===== config.mk =====
export PLATFORM = ihp-sg13g2
export DESIGN_NAME = i2c_cmd_arbiter
export DESIGN_NICKNAME = d
export VERILOG_FILES = /design/src/rtl/i2c_arb_pkg.sv /design/src/rtl/rr_arb2.sv /design/src/rtl/i2c_cmd_arbiter.sv
export SDC_FILE = /design/constraint.sdc
export NUM_CORES = 1
export LEC_CHECK = 0
export BUFFER_PORTS_ARGS = -buffer_cell sg13g2_buf_2
export CAP_MARGIN = 20
export CORE_MARGIN = 17
export CORE_UTILIZATION = 30
export DETAILED_ROUTE_END_ITERATION = 7
export SYNTH_ARGS = -nofsm -noshare
export SYNTH_HDL_FRONTEND = slang
export SYNTH_SLANG_ARGS = --single-unit

===== constraint.sdc =====
create_clock -name clk -period 2.59 [get_ports clk]
set_input_delay 0.518 -clock clk [delete_from_list [all_inputs] [get_ports clk]]
set_output_delay 0.518 -clock clk [all_outputs]
set_load 0.005 [all_outputs]

===== src/rtl/i2c_arb_pkg.sv =====
// ----------------------------------------------------------------------------
// i2c_arb_pkg
// Shared types and sizes for the I2C command arbiter.
//   ADDR_W  : I2C slave address width (7)
//   DATA_W  : register / data byte width (8)
//   NREQ    : number of requesters (2)
//   state_e : arbiter transaction state
// ----------------------------------------------------------------------------
package i2c_arb_pkg;

   localparam int ADDR_W = 7;
   localparam int DATA_W = 8;
   localparam int NREQ   = 2;

   typedef enum logic [2:0] {
      IDLE  = 3'd0,
      START = 3'd1,
      ADDR  = 3'd2,
      DATA  = 3'd3,
      CAPT  = 3'd4,
      CLEAN = 3'd5,
      DONE  = 3'd6
   } state_e;

endpackage


===== src/rtl/rr_arb2.sv =====
// ----------------------------------------------------------------------------
// rr_arb2
// Combinational two-way round-robin pick.
//   req_valid [1:0] in  : pending requests
//   ptr             in  : preferred requester when both are pending
//   gnt       [1:0] out : one-hot grant (0 when nothing pending)
//   gnt_idx         out : index of the granted requester
//   gnt_any         out : at least one request pending
// ----------------------------------------------------------------------------
module rr_arb2 (
   input  logic [1:0] req_valid,
   input  logic       ptr,
   output logic [1:0] gnt,
   output logic       gnt_idx,
   output logic       gnt_any
);

   always_comb begin
      gnt_idx = 1'b0;
      gnt     = 2'b00;
      gnt_any = |req_valid;
      case (req_valid)
         2'b01:   gnt_idx = 1'b0;
         2'b10:   gnt_idx = 1'b1;
         2'b11:   gnt_idx = ptr;
         default: gnt_idx = 1'b0;
      endcase
      if (gnt_any) begin
         gnt[gnt_idx] = 1'b1;
      end
   end

endmodule


===== src/rtl/i2c_cmd_arbiter.sv =====
// ----------------------------------------------------------------------------
// i2c_cmd_arbiter
// Arbitrates single-byte I2C commands from two requesters onto one I2C master.
// Each transaction: START pulse, wait for address ack, wait for data ack,
// capture the read byte, hold the master in reset for two cycles, report done.
//
// Optional feature macro: I2C_CMD_ARB_TIMEOUT_EN
//   defined   -> watchdog aborts ADDR/DATA after TIMEOUT_CYCLES, err=1 on done
//   undefined -> no watchdog, err tied 0, ADDR/DATA wait indefinitely
//
// Ports
//   clk, reset (async, active-low)
//   req_valid/req_addr/req_reg/req_mode : per-requester command inputs
//   req_grant  : one-cycle grant pulse (command latched that cycle)
//   req_done   : one-cycle completion pulse, qualified by err
//   rdata      : last captured read byte
//   m_address/m_register/m_mode/m_en/m_start/m_stop/m_rst_n : master command
//   m_ack, m_out : master ack pulse and read byte
// ----------------------------------------------------------------------------
module i2c_cmd_arbiter
   import i2c_arb_pkg::*;
#(
   parameter int TIMEOUT_CYCLES = 1023
) (
   input  logic                   clk,
   input  logic                   reset,
   input  logic [NREQ-1:0]        req_valid,
   input  logic [NREQ*ADDR_W-1:0] req_addr,
   input  logic [NREQ*DATA_W-1:0] req_reg,
   input  logic [NREQ-1:0]        req_mode,
   output logic [NREQ-1:0]        req_grant,
   output logic [NREQ-1:0]        req_done,
   output logic [DATA_W-1:0]      rdata,
   output logic                   err,
   output logic [ADDR_W-1:0]      m_address,
   output logic [DATA_W-1:0]      m_register,
   output logic                   m_mode,
   output logic                   m_en,
   output logic                   m_start,
   output logic                   m_stop,
   output logic                   m_rst_n,
   input  logic                   m_ack,
   input  logic [DATA_W-1:0]      m_out
);

   state_e              state_q, state_d;
   logic                ptr_q, ptr_d;
   logic                idx_q, idx_d;
   logic [ADDR_W-1:0]   addr_q, addr_d;
   logic [DATA_W-1:0]   reg_q, reg_d;
   logic                mode_q, mode_d;
   logic [DATA_W-1:0]   rdata_q, rdata_d;
   logic                clean_q, clean_d;
   // Goes high on the first edge after reset release; keeps the master in
   // reset and blocks grants until then.
   logic                live_q, live_d;

   logic [1:0]          arb_gnt;
   logic                arb_idx;
   logic                arb_any;
   logic                grant_fire;
   logic                timeout_hit;
   logic                busy;

   rr_arb2 u_rr_arb2 (
      .req_valid (req_valid),
      .ptr       (ptr_q),
      .gnt       (arb_gnt),
      .gnt_idx   (arb_idx),
      .gnt_any   (arb_any)
   );

   assign grant_fire = (state_q == IDLE) && live_q && arb_any;

`ifdef I2C_CMD_ARB_TIMEOUT_EN
   localparam logic [9:0] TO_LAST = 10'(TIMEOUT_CYCLES - 1);

   logic [9:0] cnt_q, cnt_d;
   logic       err_q, err_d;

   // Watchdog counts every ADDR/DATA cycle; an ack in the final cycle wins.
   always_comb begin
      cnt_d       = cnt_q;
      err_d       = err_q;
      timeout_hit = 1'b0;
      if (state_q == START) begin
         cnt_d = '0;
      end else if ((state_q == ADDR) || (state_q == DATA)) begin
         cnt_d       = cnt_q + 10'd1;
         timeout_hit = !m_ack && (cnt_q == TO_LAST);
      end
      if (grant_fire) begin
         err_d = 1'b0;
      end else if (timeout_hit) begin
         err_d = 1'b1;
      end
   end

   always_ff @(posedge clk or negedge reset) begin
      if (!reset) begin
         cnt_q <= '0;
         err_q <= 1'b0;
      end else begin
         cnt_q <= cnt_d;
         err_q <= err_d;
      end
   end

   assign err = (state_q == DONE) && err_q;
`else
   assign timeout_hit = 1'b0;
   assign err         = 1'b0;
`endif

   always_comb begin
      state_d   = state_q;
      ptr_d     = ptr_q;
      idx_d     = idx_q;
      addr_d    = addr_q;
      reg_d     = reg_q;
      mode_d    = mode_q;
      rdata_d   = rdata_q;
      clean_d   = 1'b0;
      live_d    = 1'b1;
      req_grant = '0;
      req_done  = '0;
      m_en      = 1'b0;
      m_start   = 1'b0;
      m_stop    = 1'b0;
      case (state_q)
         IDLE: begin
            if (grant_fire) begin
               req_grant = arb_gnt;
               idx_d     = arb_idx;
               addr_d    = req_addr[int'(arb_idx)*ADDR_W +: ADDR_W];
               reg_d     = req_reg[int'(arb_idx)*DATA_W +: DATA_W];
               mode_d    = req_mode[arb_idx];
               state_d   = START;
            end
         end
         START: begin
            m_en    = 1'b1;
            m_start = 1'b1;
            m_stop  = 1'b1;
            state_d = ADDR;
         end
         ADDR: begin
            m_stop = 1'b1;
            if (m_ack) begin
               state_d = DATA;
            end else if (timeout_hit) begin
               state_d = CLEAN;
            end
         end
         DATA: begin
            m_stop = 1'b1;
            if (m_ack) begin
               state_d = CAPT;
            end else if (timeout_hit) begin
               state_d = CLEAN;
            end
         end
         CAPT: begin
            m_stop = 1'b1;
            if (mode_q) begin
               rdata_d = m_out;
            end
            state_d = CLEAN;
         end
         CLEAN: begin
            // clean_q marks the second of the two master-reset cycles.
            clean_d = !clean_q;
            if (clean_q) begin
               state_d = DONE;
            end
         end
         DONE: begin
            req_done[idx_q] = 1'b1;
            ptr_d           = ~idx_q;
            state_d         = IDLE;
         end
         default: state_d = IDLE;
      endcase
   end

   assign busy       = (state_q == START) || (state_q == ADDR) || (state_q == DATA) ||
                       (state_q == CAPT)  || (state_q == CLEAN);
   assign m_address  = busy ? addr_q : '0;
   assign m_register = busy ? reg_q  : '0;
   assign m_mode     = busy && mode_q;
   assign m_rst_n    = live_q && (state_q != CLEAN);
   assign rdata      = rdata_q;

   always_ff @(posedge clk or negedge reset) begin
      if (!reset) begin
         state_q <= IDLE;
         ptr_q   <= 1'b0;
         idx_q   <= 1'b0;
         rdata_q <= '0;
         clean_q <= 1'b0;
         live_q  <= 1'b0;
      end else begin
         state_q <= state_d;
         ptr_q   <= ptr_d;
         idx_q   <= idx_d;
         rdata_q <= rdata_d;
         clean_q <= clean_d;
         live_q  <= live_d;
      end
   end

   // Latched command; only visible through the busy-gated outputs.
   always_ff @(posedge clk) begin
      addr_q <= addr_d;
      reg_q  <= reg_d;
      mode_q <= mode_d;
   end

endmodule


===== ihp-sg13g2_excerpts/config.mk =====
# Some lines of ihp-sg13g2/config.mk
# A value set with ?= is a default, which the design's own settings replace.
export DONT_USE_CELLS += \
sg13g2_lgcp_1 \
sg13g2_sighold \
sg13g2_slgcp_1 \
sg13g2_dfrbp_2
export CORE_MARGIN ?= 17.5
export PLACE_DENSITY ?= 0.65
export MIN_ROUTING_LAYER    ?= Metal2
export MAX_ROUTING_LAYER    ?= Metal5

===== ihp-sg13g2_excerpts/tech.lef =====
# Some lines of ihp-sg13g2/lef/sg13g2_tech.lef
LAYER Metal1
  TYPE ROUTING ;
  DIRECTION HORIZONTAL ;
  PITCH 0.42 ;
  WIDTH 0.16 ;
END Metal1
LAYER Metal2
  TYPE ROUTING ;
  DIRECTION VERTICAL ;
  PITCH 0.48 ;
  WIDTH 0.20 ;
END Metal2
LAYER Metal3
  TYPE ROUTING ;
  DIRECTION HORIZONTAL ;
  PITCH 0.42 ;
  WIDTH 0.20 ;
END Metal3
LAYER Metal4
  TYPE ROUTING ;
  DIRECTION VERTICAL ;
  PITCH 0.48 ;
  WIDTH 0.20 ;
END Metal4
LAYER Metal5
  TYPE ROUTING ;
  DIRECTION HORIZONTAL ;
  PITCH 0.42 ;
  WIDTH 0.20 ;
END Metal5
# Some lines of ihp-sg13g2/lef/sg13g2_stdcell.lef
SITE CoreSite
  CLASS CORE ;
  SIZE 0.48 BY 3.78 ;
END CoreSite

===== ihp-sg13g2_excerpts/setRC.tcl =====
# Some lines of ihp-sg13g2/setRC.tcl
# Resistance in kohm and capacitance in pF, per um of wire. Final timing uses extracted values instead.
set_layer_rc -layer Metal2 -resistance 2.53519E-03 -capacitance 1.69121E-04
set_layer_rc -layer Metal3 -resistance 1.54329E-03 -capacitance 1.82832E-04
set_layer_rc -layer Metal4 -resistance 6.31424E-04 -capacitance 1.66454E-04
set_layer_rc -layer Metal5 -resistance 6.84051E-04 -capacitance 8.57431E-05
set_wire_rc -signal -resistance 2.07259E-03 -capacitance 1.73072E-04
set_wire_rc -clock -resistance 2.48603E-03 -capacitance 1.44812E-04

===== ihp-sg13g2_excerpts/cells.lib =====
/* Parts of the Liberty data used for synthesis and timing (excerpt, values as in the source). It
   holds, for a selection of cell families, the type with the most total area after synthesis (run
   1). It also covers part of the worst setup path after layout (run 1). Delay tables are given for
   some arcs of that path, cut to the rows and columns near its slews and loads. Of an arc's
   conditions, only those that set its delay on the path are kept. The other tables are samples, cut
   to their first index points. Other cells, attributes and tables are omitted. */
/* ihp-sg13g2/lib/sg13g2_stdcell_typ_1p20V_25C.lib */
library (sg13g2_stdcell_typ_1p20V_25C) {
  delay_model : table_lookup;
  capacitive_load_unit (1,pf);
  leakage_power_unit : "1pW";
  time_unit : "1ns";
  voltage_unit : "1V";
  input_threshold_pct_fall : 50;
  input_threshold_pct_rise : 50;
  nom_temperature : 25;
  nom_voltage : 1.2;
  output_threshold_pct_fall : 50;
  output_threshold_pct_rise : 50;
  slew_lower_threshold_pct_fall : 20;
  slew_lower_threshold_pct_rise : 20;
  slew_upper_threshold_pct_fall : 80;
  slew_upper_threshold_pct_rise : 80;
  operating_conditions (sg13g2_stdcell_typ_1p20V_25C) {
    process : 1;
    temperature : 25;
    voltage : 1.2;
  }
  lu_table_template (TIMING_DELAY_7x7ds1) {
    variable_1 : input_net_transition;
    variable_2 : total_output_net_capacitance;
  }
  power_lut_template (passive_POWER_7x1ds1) {
    variable_1 : input_transition_time;
  }
  cell (sg13g2_a21oi_2) {
    area : 14.5152;
    pin (Y) {
      direction : "output";
      function : "!((A1*A2)+B1)";
      timing () {
        related_pin : "B1";
        timing_sense : negative_unate;
        timing_type : combinational;
        when : "(A1 * !A2)";
        cell_rise (TIMING_DELAY_7x7ds1) {
          index_1 ("0.0186, 0.0966");
          index_2 ("0.001, 0.0468");
          values ( \
            "0.0401992, 0.177198", \
            "0.0660543, 0.212434" \
          );
        }
      }
    }
    pin (A1) {
      direction : "input";
      capacitance : 0.00581304;
      rise_capacitance : 0.00575811;
      fall_capacitance : 0.00586796;
    }
    pin (A2) {
      direction : "input";
      capacitance : 0.00608028;
      rise_capacitance : 0.00617136;
      fall_capacitance : 0.0059892;
    }
    pin (B1) {
      direction : "input";
      capacitance : 0.00564011;
      rise_capacitance : 0.00578165;
      fall_capacitance : 0.00549856;
    }
  }
  cell (sg13g2_a22oi_1) {
    area : 10.8486;
    cell_leakage_power : 138.865;
    pin (Y) {
      direction : "output";
      function : "!((A1*A2)+(B1*B2))";
    }
    pin (A1) {
      direction : "input";
      capacitance : 0.00310361;
      rise_capacitance : 0.00308057;
      fall_capacitance : 0.00312665;
    }
    pin (A2) {
      direction : "input";
      capacitance : 0.00309569;
      rise_capacitance : 0.00314706;
      fall_capacitance : 0.00304433;
    }
    pin (B1) {
      direction : "input";
      capacitance : 0.00303787;
      rise_capacitance : 0.00317505;
      fall_capacitance : 0.0029007;
    }
    pin (B2) {
      direction : "input";
      capacitance : 0.00301539;
      rise_capacitance : 0.00307879;
      fall_capacitance : 0.002952;
    }
  }
  cell (sg13g2_and2_1) {
    area : 9.072;
    cell_leakage_power : 137.61;
    pin (X) {
      direction : "output";
      function : "(A*B)";
      timing () {
        related_pin : "B";
        timing_sense : positive_unate;
        timing_type : combinational;
        cell_rise (TIMING_DELAY_7x7ds1) {
          index_1 ("0.0186, 0.0966, 0.174");
          index_2 ("0.001, 0.0234, 0.039");
          values ( \
            "0.0708644, 0.139707, 0.183297", \
            "0.101782, 0.171414, 0.21506", \
            "0.12286, 0.19369, 0.237393" \
          );
        }
      }
    }
    pin (A) {
      direction : "input";
      capacitance : 0.00254256;
      rise_capacitance : 0.00254437;
      fall_capacitance : 0.00254074;
    }
    pin (B) {
      direction : "input";
      capacitance : 0.00253612;
      rise_capacitance : 0.0025895;
      fall_capacitance : 0.00248274;
    }
  }
  cell (sg13g2_buf_1) {
    area : 7.2576;
    pin (X) {
      direction : "output";
      function : "A";
      timing () {
        related_pin : "A";
        timing_sense : positive_unate;
        timing_type : combinational;
        cell_rise (TIMING_DELAY_7x7ds1) {
          index_1 ("0.0186, 0.0966, 0.174");
          index_2 ("0.0234, 0.039");
          values ( \
            "0.115315, 0.158891", \
            "0.149228, 0.192875", \
            "0.170779, 0.214343" \
          );
        }
      }
    }
    pin (A) {
      direction : "input";
      capacitance : 0.00226339;
      rise_capacitance : 0.00229273;
      fall_capacitance : 0.00223405;
    }
  }
  cell (sg13g2_buf_2) {
    area : 9.072;
    pin (X) {
      direction : "output";
      function : "A";
      timing () {
        related_pin : "A";
        timing_sense : positive_unate;
        timing_type : combinational;
        cell_rise (TIMING_DELAY_7x7ds1) {
          index_1 ("0.0186, 0.0966");
          index_2 ("0.001, 0.0468");
          values ( \
            "0.0560683, 0.126202", \
            "0.0935084, 0.164723" \
          );
        }
      }
    }
    pin (A) {
      direction : "input";
      capacitance : 0.00261926;
      rise_capacitance : 0.002663;
      fall_capacitance : 0.00257552;
    }
  }
  cell (sg13g2_dfrbpq_1) {
    area : 48.9888;
    cell_leakage_power : 510.516;
    pin (Q) {
      direction : "output";
      function : "IQ";
      timing () {
        related_pin : "CLK";
        timing_sense : non_unate;
        timing_type : rising_edge;
        cell_rise (TIMING_DELAY_7x7ds1) {
          index_1 ("0.0186, 0.0966, 0.174");
          index_2 ("0.001, 0.0234, 0.039");
          values ( \
            "0.156312, 0.221556, 0.264872", \
            "0.193883, 0.259702, 0.303134", \
            "0.219552, 0.28525, 0.328671" \
          );
        }
      }
    }
    pin (CLK) {
      direction : "input";
      capacitance : 0.00276968;
      rise_capacitance : 0.00296935;
      fall_capacitance : 0.00253673;
      internal_power () {
        rise_power (passive_POWER_7x1ds1) {
          index_1 ("0.0186, 0.0966, 0.174");
          values ( \
            "0.0110468, 0.0106605, 0.0106869" \
          );
        }
      }
    }
    pin (D) {
      direction : "input";
      capacitance : 0.00141962;
      rise_capacitance : 0.00140953;
      fall_capacitance : 0.00142972;
    }
    pin (RESET_B) {
      direction : "input";
      capacitance : 0.00508666;
      rise_capacitance : 0.00509659;
      fall_capacitance : 0.00507838;
    }
    ff (IQ,IQN) {
      clear : "RESET_B'";
      clocked_on : "CLK";
      next_state : "D";
    }
  }
  cell (sg13g2_mux2_1) {
    area : 18.144;
    cell_leakage_power : 246.339;
    pin (X) {
      direction : "output";
      function : "(!S*A0)+(S*A1)";
    }
    pin (A0) {
      direction : "input";
      capacitance : 0.00278055;
      rise_capacitance : 0.00282301;
      fall_capacitance : 0.00273808;
    }
    pin (A1) {
      direction : "input";
      capacitance : 0.00288461;
      rise_capacitance : 0.0029269;
      fall_capacitance : 0.00284232;
    }
    pin (S) {
      direction : "input";
      capacitance : 0.00505031;
      rise_capacitance : 0.00509659;
      fall_capacitance : 0.00500403;
    }
  }
  cell (sg13g2_nand2_1) {
    area : 7.2576;
    cell_leakage_power : 81.2456;
    pin (Y) {
      direction : "output";
      function : "!(A*B)";
    }
    pin (A) {
      direction : "input";
      capacitance : 0.00288593;
      rise_capacitance : 0.00292764;
      fall_capacitance : 0.00284422;
    }
    pin (B) {
      direction : "input";
      capacitance : 0.00297812;
      rise_capacitance : 0.00309603;
      fall_capacitance : 0.0028602;
    }
  }
  cell (sg13g2_nor2_1) {
    area : 7.2576;
    pin (Y) {
      direction : "output";
      function : "!(A+B)";
      timing () {
        related_pin : "B";
        timing_sense : negative_unate;
        timing_type : combinational;
        cell_fall (TIMING_DELAY_7x7ds1) {
          index_1 ("0.0186, 0.0966");
          index_2 ("0.001, 0.0234, 0.039");
          values ( \
            "0.0219387, 0.0737406, 0.108211", \
            "0.0431965, 0.119781, 0.157191" \
          );
        }
      }
    }
    pin (A) {
      direction : "input";
      capacitance : 0.00304068;
      rise_capacitance : 0.00301218;
      fall_capacitance : 0.00306918;
    }
    pin (B) {
      direction : "input";
      capacitance : 0.00291906;
      rise_capacitance : 0.00299277;
      fall_capacitance : 0.00284534;
    }
  }
  cell (sg13g2_or2_1) {
    area : 9.072;
    pin (X) {
      direction : "output";
      function : "(A+B)";
      timing () {
        related_pin : "A";
        timing_sense : positive_unate;
        timing_type : combinational;
        cell_rise (TIMING_DELAY_7x7ds1) {
          index_1 ("0.0186, 0.0966, 0.174");
          index_2 ("0.001, 0.0234");
          values ( \
            "0.0563667, 0.122341", \
            "0.0935304, 0.160028", \
            "0.117497, 0.184864" \
          );
        }
      }
    }
    pin (A) {
      direction : "input";
      capacitance : 0.00246875;
      rise_capacitance : 0.0024593;
      fall_capacitance : 0.00247819;
    }
    pin (B) {
      direction : "input";
      capacitance : 0.00229712;
      rise_capacitance : 0.00234896;
      fall_capacitance : 0.00224527;
    }
  }
}

; ---- After elaboration in Yosys (flattened, before gate mapping)
; Index checks and enable logic that the tools add are counted.
[totals]
register_bits = 31
latchBits = 0
ramBits = 0
romBits = 0
input_bits = 45
output_inout_bits = 33
elab_cells = 68
mem_count = 0
[op_classes]
n_addsub = 0
multipliers = 1
div_mod_pow = 0
n_lt_le_gt_ge = 4
eq_ne = 13
shifts = 2
n_mux = 21
bitwise_logic = 1
n_reduce_logical = 17
[op_table]
columns = cell, n
row1 = 3-bit one-hot mux with 6 select lines, 1
row2 = 16-bit by 5-bit variable part select with 8-bit output, 1
row3 = 14-bit by 5-bit variable part select with 7-bit output, 1
row4 = 3-bit two-way mux, 4
row5 = 3-bit equality test (second input constant), 3
row6 = 2-bit two-way mux, 4
row7 = 8-bit two-way mux, 1
row8 = 2-bit != test (second input constant), 4
row9 = 1-bit two-way mux, 7
row10 = 7-bit two-way mux, 1
row11 = 3-bit by 2-bit equality test with 1-bit output (second input constant), 2
row12 = 1-bit logical AND, 6
row13 = 2-bit equality test (second input constant), 2
row14 = 1-bit logical OR, 4
row15 = 1-bit by 2-bit < comparator with 1-bit output (second input constant), 2
row16 = 1-bit by 3-bit multiplier with 4-bit output (second input constant), 1
row17 = 2-bit AND reduction, 2
row18 = 4-bit AND reduction, 1
row19 = 4-bit OR reduction, 1
row20 = 3-bit by 1-bit equality test with 1-bit output (second input constant), 1
row21 = 3-bit logical NOT, 1
row22 = 3-bit != test (second input constant), 1
row23 = 1-bit demux with 1-bit select, 2
row24 = 1-bit >= comparator (second input constant), 2
row25 = 4 further kinds, 4

; ---- Logic depth before layout (Yosys ltp)
; Gate-level depths: netlist (run 1).
[logic_depth]
depth_word = 9
depth_mapped = 7

; ---- Modules after synthesis
; From an unflattened synthesis (run 1), not the netlist that was laid out.
[unflattened]
cells_unflattened = 136
area_unflattened_um2 = 2964.7
[modules_own_cells]
columns = module, n_inst, cells_each, area_per_inst_um2
row1 = i2c_cmd_arbiter, 1, 130, 2915.7
row2 = rr_arb2, 1, 6, 49.0

; ---- Least setup slack after synthesis (run 1)
; No wires, ideal clock.
[synth_path]
path_type = input port to output port
from = input port req_valid[0]
to = output port req_grant[1]
arrival_time_ns = 0.919
setup_slack_ns = 1.153
path_stages = 4
cell_sequence = buf_4 > nand2b_1 > and4_1 > buf_8
[synth_between]
elab_chain_len = 9
elab_cells_between_ends = 13
[synth_lines]
columns = element, line
row1 = from (decl), i2c_cmd_arbiter.sv:27  ; input logic [NREQ-1:0] req_valid,
row2 = 2-bit equality test, rr_arb2.sv:22  ; case (req_valid)
row3 = 1-bit one-hot mux with 2 select lines, rr_arb2.sv:22
row4 = 1-bit by 2-bit < comparator with 1-bit output (implied by the code) or 1-bit >= comparator (tied branches), rr_arb2.sv:29  ; gnt[gnt_idx] = 1'b1;
row5 = 1-bit logical AND (implied by the code), rr_arb2.sv:29
row6 = 1-bit two-way mux (implied by the code), rr_arb2.sv:29
row7 = 1-bit demux with 1-bit select, rr_arb2.sv:29
row8 = 2-bit two-way mux, rr_arb2.sv:28  ; if (gnt_any) begin
row9 = 2-bit two-way mux *, i2c_cmd_arbiter.sv:132  ; if (grant_fire) begin
row10 = 2-bit two-way mux *, i2c_cmd_arbiter.sv:130  ; case (state_q)
row11 = to (decl), i2c_cmd_arbiter.sv:31  ; output logic [NREQ-1:0] req_grant,
; Mark *: on every way between the ends. The rest lies on a longest branch, timed or not.

; ---- Worst setup path in the final report (run 1)
[layout_path]
from = register state_q[0]
to = output port m_address[1]
[layout_between]
elab_chain_len = 6
elab_cells_between_ends = 10
[layout_lines]
columns = element, line
row1 = from (decl), i2c_cmd_arbiter.sv:46  ; state_e state_q, state_d;
row2 = from (signal assigned), i2c_cmd_arbiter.sv:203  ; state_q <= state_d;
row3 = 3-bit by 1-bit equality test with 1-bit output or 3-bit by 2-bit equality test with 1-bit output (tied branches), i2c_cmd_arbiter.sv:186  ; assign busy = (state_q == START) || (state_q == ADDR) || (state_q == DATA) ||
row4 = 1-bit logical OR (3 in series), i2c_cmd_arbiter.sv:186
row5 = 1-bit logical OR *, i2c_cmd_arbiter.sv:187  ; (state_q == CAPT) || (state_q == CLEAN);
row6 = 7-bit two-way mux *, i2c_cmd_arbiter.sv:188  ; assign m_address = busy ? addr_q : '0;
row7 = to (decl), i2c_cmd_arbiter.sv:35  ; output logic [ADDR_W-1:0] m_address,
; Marks and branches as above.

; ---- The excerpt's cells in the synthesized netlist (run 1)
[synth_cell_usage]
columns = cell_type, n, total_area_um2
row1 = dfrbpq_1, 31, 1518.7
row2 = a22oi_1, 16, 173.6
row3 = and2_1, 19, 172.4
row4 = nand2_1, 23, 166.9
row5 = mux2_1, 8, 145.2
row6 = nor2_1, 6, 43.5
row7 = or2_1, 3, 27.2
row8 = buf_1, 3, 21.8
row9 = buf_2, 2, 18.1
row10 = a21oi_2, 1, 14.5
row11 = types not in the excerpt (20), 53, 684.0
row12 = total, 165, 2985.9

; ---- Slew, load and delay along the final worst setup path (run 1)
; With extracted wires. A load is pins plus wire; the timer also models wire resistance, so a delay can differ from the table's value at that load.
[layout_launch]
path_type = flip-flop to output port
launch_clk_at_ns = 0.2175
[layout_path_arcs]
columns = cell_type, pins, edges, wire_delay_in_ns, input_slew_ns, load_pF, cell_delay_ns, t_out_ns
row1 = dfrbpq_1, CLK -> Q, rise -> rise, 0.0000, 0.0360, 0.0148, 0.2050, 0.4225
row2 = or2_1, A -> X, rise -> rise, 0.0002, 0.0686, 0.0083, 0.1017, 0.5244
row3 = nor2_1, B -> Y, rise -> fall, 0.0000, 0.0438, 0.0059, 0.0420, 0.5664
row4 = a21oi_2, B1 -> Y, fall -> rise, 0.0000, 0.0450, 0.0139, 0.0884, 0.6549
row5 = buf_1, A -> X, rise -> rise, 0.0002, 0.0842, 0.0271, 0.1539, 0.8089
row6 = buf_1, A -> X, rise -> rise, 0.0006, 0.1165, 0.0312, 0.1763, 0.9858
row7 = and2_1, B -> X, rise -> rise, 0.0005, 0.1333, 0.0050, 0.1244, 1.1107
row8 = buf_2, A -> X, rise -> rise, 0.0001, 0.0357, 0.0086, 0.0759, 1.1867
[layout_capture]
arrival_time_ns = 1.1868
required_ns = 2.0720
setup_slack_ns = 0.8852

==> results.txt, run 1 <==
Hold_buf cts = 0
# nets final = 311
FF/Latch Area = 1520 um^2
Worst-path clk slew = 0.04 ns
Clock skew = 0.00329 ns
Fillers = 607
Routed length on Metal4 = 40 um
Worst vdd ir = 4.42 mV
CTS Buf Count = 9
CTS Buffer Depth = 2
Syn avg cell area = 18.1 um^2
Ys Warns = 1
Final hold vios = 0
First-pass GRT wire length = 10,100 um
Slew @ Worst Pin = 0.249 ns
Cts repair resizes = 0
Root Buffer = buf_4
Multi-input gate area = 1140 um^2
Number of DRC markers in iteration 0 = 31
Yosys cell types = 30
Post-CTS Setup Bufs = 0
Share of cells above drive strength 1 = 0.332
Hpwl dp = 5370 um
Synth Instances = 165
Antenna diode count = 0
Critical Path RT = 2.07 ns
Vias per cell = 5.16
Metal3 wire length = 2940 um
Clock latency on the worst-skew pair = 0.22 ns
Syn-to-layout area delta = 25.0%
Core ar. = 9390 um^2
Clk sink count = 31
Placed cell area = 3600 um^2
WL per Instance = 25.0 um
Largest net degree at the start of global routing = 9
Tap Count = 0
Routed vias = 1,368
Worst setup EP type = output port
Post-synthesis sequential area ratio = 0.509
Die height = 134 um
Width of the die = 134 um
Metal2 Routed Length = 3610 um
Status = finished clean
Total global routing overflow = 0
CP Max Fanout = 8
Worst slew margin = 0.901
Unrepaired setup endpoints after global routing = no
Final Wtd Congestion = 0.497
Type of origin of the critical path = flop
Kind of critical path = flop to output port
H-tree depth = 3
DRT antenna net count = 0
Critical Path AT = 1.19 ns
Max-fanout violation count = 0
Pre-Repair DR Iteration Count = 4
CTS tree = built
Syn Std Cell Area = 2990 um^2
Initial core utilization = 0.318
Hold Path Class = flop to flop
Period minus WS final = 1.70 ns
Vias in the first global route = 1,546
Final Cell Area = 3730 um^2
Final Cycle Share = 0.658
Pins Over Slew Limit = 0
Die area = 17,900 um^2
Highest clock rate = 587 MHz
Max Cap Viol = 0
Total Routing Usage GR = 0.0530
FP Rows = 25
#FFs+latches synth = 31
Post-route total power = 0.00191 W
P_leak = 370 nW
Setup TNS = 0 ns
Port-buffer cells = 76
# IOs = 78
Total wire length = 6620 um
Pwr/cell area = 513 nW/um^2
Number of antenna violations at the first check in global routing = 0
DRC = 0
Final setup violation count = 0
metal layers:
layer	GRT usage	share of wire
Metal5	0	0.0051
Metal4	0	0.0060
Metal3	0.0845	0.44
Metal2	0.133	0.54
synthesized netlist by cell type:
| cell type | number | share of area |
|---|---|---|
| and4_1 | 2 | 0.0097 |
| xnor2_1 | 1 | 0.0049 |
| nor2b_1 | 2 | 0.0061 |
| mux2_1 | 8 | 0.049 |
| nor2_1 | 6 | 0.015 |
| buf_2 | 2 | 0.0061 |
| a21oi_1 | 1 | 0.0030 |
| nand3b_1 | 9 | 0.038 |
| o21ai_1 | 7 | 0.021 |
| dfrbpq_1 | 31 | 0.51 |
| nand2_1 | 23 | 0.056 |
| nand3_1 | 2 | 0.0061 |
| nand2_2 | 1 | 0.0036 |
| and3_1 | 1 | 0.0043 |
| nor3_1 | 1 | 0.0030 |
| buf_8 | 3 | 0.024 |
| and2_1 | 19 | 0.058 |
| tielo | 1 | 0.0024 |
| or2_1 | 3 | 0.0091 |
| buf_1 | 3 | 0.0073 |
| buf_16 | 3 | 0.046 |
| tiehi | 1 | 0.0024 |
| buf_4 | 2 | 0.0097 |
| nand4_1 | 1 | 0.0036 |
| a21o_1 | 3 | 0.013 |
| nor2_2 | 1 | 0.0036 |
| a22oi_1 | 16 | 0.058 |
| inv_1 | 7 | 0.013 |
| nand2b_1 | 4 | 0.012 |
| a21oi_2 | 1 | 0.0049 |
power breakdown:
part	switching, W	total [W]	internal (W)
registers	0.0000719	0.00100	0.000931
clock network	0.000113	0.000241	0.000128
logic	0.000314	0.000669	0.000355
total	0.000499	0.00191	0.00141
layout make-up:
| class | count | share of cell area |
|---|---|---|
| Clock buffer | 9 | 0.0350 |
| Clock inverter | 1 | 0.00146 |
| Inverter | 7 | 0.0102 |
| Multi-Input combinational cell | 112 | 0.305 |
| Sequential cell | 31 | 0.407 |
| Tie cell | 18 | 0.0350 |
| Timing Repair Buffer | 87 | 0.206 |
sequential cells by signal (all words and copies together), names as in the netlist:
register	flops
addr_q	7
reg_q	8
clean_q	1
ptr_q	1
live_q	1
state_q	3
idx_q	1
rdata	8
mode_q	1
path summary, 6_finish.rpt:
check                                 from           end  slack [ns]  cells past startpoint
worst min-delay path              reg_q[5]      reg_q[5]        0.29                      2
worst max register to register  state_q[1]      reg_q[0]        1.24                      7
min in group asynchronous            reset      rdata[1]        0.54                      1
max in group asynchronous            reset    state_q[0]        1.73                      2
worst min register to register    reg_q[5]      reg_q[5]        0.29                      2
worst max-delay path            state_q[0]  m_address[1]        0.89                      7
cells in the final DEF (no fill, tap or decap):
| master | count |
|---|---|
| buf_2 | 76 |
| dfrbpq_1 | 31 |
| nand2_1 | 23 |
| and2_1 | 19 |
| tiehi | 17 |
| a22oi_1 | 16 |
| buf_1 | 11 |
| nand3b_1 | 9 |
| buf_4 | 9 |
| mux2_1 | 8 |
| inv_1 | 8 |
| o21ai_1 | 7 |
| nor2_1 | 6 |
| nand2b_1 | 4 |
| or2_1 | 3 |
| a21o_1 | 3 |
| nor2b_1 | 2 |
| and4_1 | 2 |
| nand3_1 | 2 |
| nor2_2 | 1 |
| nand2_2 | 1 |
| nor3_1 | 1 |
| a21oi_2 | 1 |
| xnor2_1 | 1 |
| a21oi_1 | 1 |
| nand4_1 | 1 |
| and3_1 | 1 |
| tielo | 1 |
worst max-delay path, stage by stage (launching register included):
cell	delay [ns]
dfrbpq_1	0.21
or2_1	0.10
nor2_1	0.04
a21oi_2	0.09
buf_1	0.15
buf_1	0.18
and2_1	0.12
buf_2	0.08
through the flow:
stage	setup WS (ns)	utilization	std cells	hold WS, ns
floorplan	1.15	-	181	0.265
global placement	0.968	0.383	255	0.275
detailed placement	0.939	0.383	255	0.279
CTS	0.865	0.397	265	0.290
global route	0.733	0.397	265	0.296
finish	0.885	0.397	265	0.286
kinds of logic after synthesis:
kind of cell	share of synthesized area
XOR/XNOR	0.00486
buffers and inverters	0.105
AO/OA/AOI/OAI	0.100
multiplexers	0.0486
AND/OR/NAND/NOR	0.228
flip-flops	0.509
other	0.00486
Note: power is estimated with default switching activity, not from simulation.
==> run 2, diff against run 1 <==
==> constraint.sdc (replaced) <==
create_clock -name clk -period 1.7 [get_ports clk]
set_input_delay 0.34 -clock clk [delete_from_list [all_inputs] [get_ports clk]]
set_output_delay 0.34 -clock clk [all_outputs]
set_load 0.005 [all_outputs]
==> run 2 against run 1 <==
- first-iteration DRC count rose to 2.7 times the previous value
- critical endpoint is now m_register[0]
- clock power is 55% higher
- setup slack worse by 0.70 ns
- final area unchanged
- register-to-register slack worse by 0.67 ns
- sequential power increased by 53%
- routed wire length shrank 2.4%
- final cell count unchanged
==> results.txt, run 2 (synthesis gave the netlist of run 1 again) <==
Status = finished clean
Die height = 134 um (unchanged)
Largest net degree at the start of global routing = 9 (unchanged)
Sw Ratio = 0.259 (-0.00201)
Port-buffer cells = 76 (unchanged)
Root Buffer = buf_4
WL per Instance = 24.4 um (-2.4%)
Initial core utilization = 0.318 (unchanged)
Routed length on Metal4 = 27 um (-33%)
Clock latency on the worst-skew pair = 0.23 ns (about the same)
# nets final = 311 (unchanged)
CP Max Fanout = 8 (unchanged)
Period minus WS final = 1.52 ns
CTS tree = built
Max-fanout violation count = 0 (unchanged)
Routed vias = 1,353 (-1.1%)
Width of the die = 134 um (unchanged)
Core ar. = 9390 um^2 (unchanged)
Final setup violation count = 0 (unchanged)
Reg power frac = 0.526 (+0.002)
H-tree depth = 3 (unchanged)
Final Wtd Congestion = 0.499 (+0.44%)
Hold_buf cts = 0 (unchanged)
Slowest stage cell, crit path = dfrbpq_1
Total wire length = 6460 um (-2.4%)
Worst-path clk slew = 0.04 ns (about the same)
Commonest non-fill, non-tap cells in the layout = buf_2 (76), dfrbpq_1 (31), nand2_1 (23)
Clk sink count = 31 (unchanged)
Final Util = 0.397 (unchanged)
Int Power = 0.00215 W (+52%)
Pins Over Slew Limit = 0 (unchanged)
Comb power frac = 0.345 (-0.005)
Total Routing Usage GR = 0.0514 (-0.00159)
Antenna diode count = 0 (unchanged)
Hpwl dp = 5220 um (-2.9%)
Pre-Repair DR Iteration Count = 3 (-1)
Inst Count DP = 255 (unchanged)
Final Cycle Share = 0.894
DRC = 0 (unchanged)
DRT antenna net count = 0 (unchanged)
Die area = 17,900 um^2 (unchanged)
Number of antenna violations at the first check in global routing = 0 (unchanged)
# IOs = 78 (unchanged)
Vias in the first global route = 1,451 (-6.1%)
FP Rows = 25 (unchanged)
Clock network power share = 0.129 (+0.003)
Syn-to-layout area delta = 25.0% (unchanged)
Worst path max stage delay = 0.24 ns (+0.03 ns)
Metal3 wire length = 3000 um (+2.0%)
Metal2 Routed Length = 3440 um (-4.7%)
Share of cells above drive strength 1 = 0.332 (unchanged)
Type of origin of the critical path = flop
Final hold vios = 0 (unchanged)
First-pass GRT wire length = 9610 um (-4.4%)
Worst vdd ir = 4.11 mV (-6.9%)
Max Cap Viol = 0 (unchanged)
Critical path buffers and inverters = 2 (-1)
Delay-heaviest family, CP = simple AND/OR/NAND/NOR gates
Highest clock rate = 658 MHz
Net Switching = 0.000753 W (+51%)
Post-route insts no fill = 265 (unchanged)
P_leak = 369 nW (-0.43%)
Post-CTS Setup Bufs = 0 (unchanged)
Setup TNS = 0 ns (unchanged)
Tap Count = 0 (unchanged)
Worst slew margin = 0.877 (-0.0233)
Commonest non-fill, non-tap cell in the layout = buf_2
Worst-path cell chain = or2_1 -> nor2_1 -> a21oi_2 -> buf_1 -> and2_1 -> buf_2
Hold Path Class = flop to flop
Critical Path AT = 1.18 ns (about the same)
Unrepaired setup endpoints after global routing = no
CTS Buf Count = 9 (unchanged)
Total global routing overflow = 0 (unchanged)
Vias per cell = 5.11 (-1.1%)
Slew @ Worst Pin = 0.308 ns (+0.0584 ns)
Clock skew = 0.00501 ns (+0.00173 ns)
Worst setup EP type = output port
Number of DRC markers in iteration 0 = 83 (+170%)
Pwr/cell area = 779 nW/um^2 (+52%)
Critical Path RT = 1.36 ns (-0.71 ns)
CTS Buffer Depth = 2 (unchanged)
Kind of critical path = flop to output port
Cts repair resizes = 0 (unchanged)
-- run 2: cell counts in the layout (fill, tap and decap cells not counted) --
No cell type changed its count.
-- run 2: worst min-delay path, stage by stage, from the launching register on --
cell	delay [ns]
dfrbpq_1	0.18
nand2_1	0.04
nand2_1	0.04
-- run 2: cell type report --
| type | count | area, um^2 |
|---|---|---|
| multi-input combinational | 112 | 1140 |
| fill | 611 | 5660 |
| tie | 18 | 131 |
| clock buffer | 9 | 131 |
| inverter | 7 | 38.1 |
| sequential | 31 | 1520 |
| timing repair buffer | 87 | 769 |
| clock inverter | 1 | 5.44 |
-- run 2: power groups by stage --
| stage | clock network [W] | registers [W] | logic (W) |
|---|---|---|---|
| after floorplan | 0 | 0.00151 | 0.000714 |
| after global placement | 0 | 0.00154 | 0.00102 |
| after detailed placement | 0 | 0.00154 | 0.00103 |
| after CTS | 0.000395 | 0.00153 | 0.00104 |
| after global routing | 0.000425 | 0.00156 | 0.00113 |
| final | 0.000374 | 0.00153 | 0.00100 |
-- run 2: final timing paths --
kind | startpoint | endpoint | slack, ns | depth (start not counted)
worst max-delay path | state_q[1] | m_register[0] | 0.18 | 6
min in group asynchronous | reset | rdata[3] | 0.36 | 1
worst max register to register | live_q | idx_q | 0.57 | 4
worst min register to register | reg_q[4] | reg_q[4] | 0.29 | 2
worst min-delay path | reg_q[4] | reg_q[4] | 0.29 | 2
max in group asynchronous | reset | state_q[2] | 1.02 | 2
-- run 2: stage by stage --
step,area (um^2),hold WS (ns),total power (W),setup WS (ns)
final,3730,0.288,0.00291,0.181
after global placement,3600,0.274,0.00256,0.413
after CTS,3730,0.287,0.00296,0.125
after global routing,3730,0.277,0.00311,0.0274
after floorplan,3100,0.265,0.00223,0.619
after detailed placement,3600,0.279,0.00257,0.391
-- run 2: per-layer routing --
metal,vias up,share of wire,track usage
Metal5,-,0,0
Metal4,0,0.0042,0
Metal3,9,0.46,0.0827
Metal2,585,0.53,0.128
Metal1,759,-,-
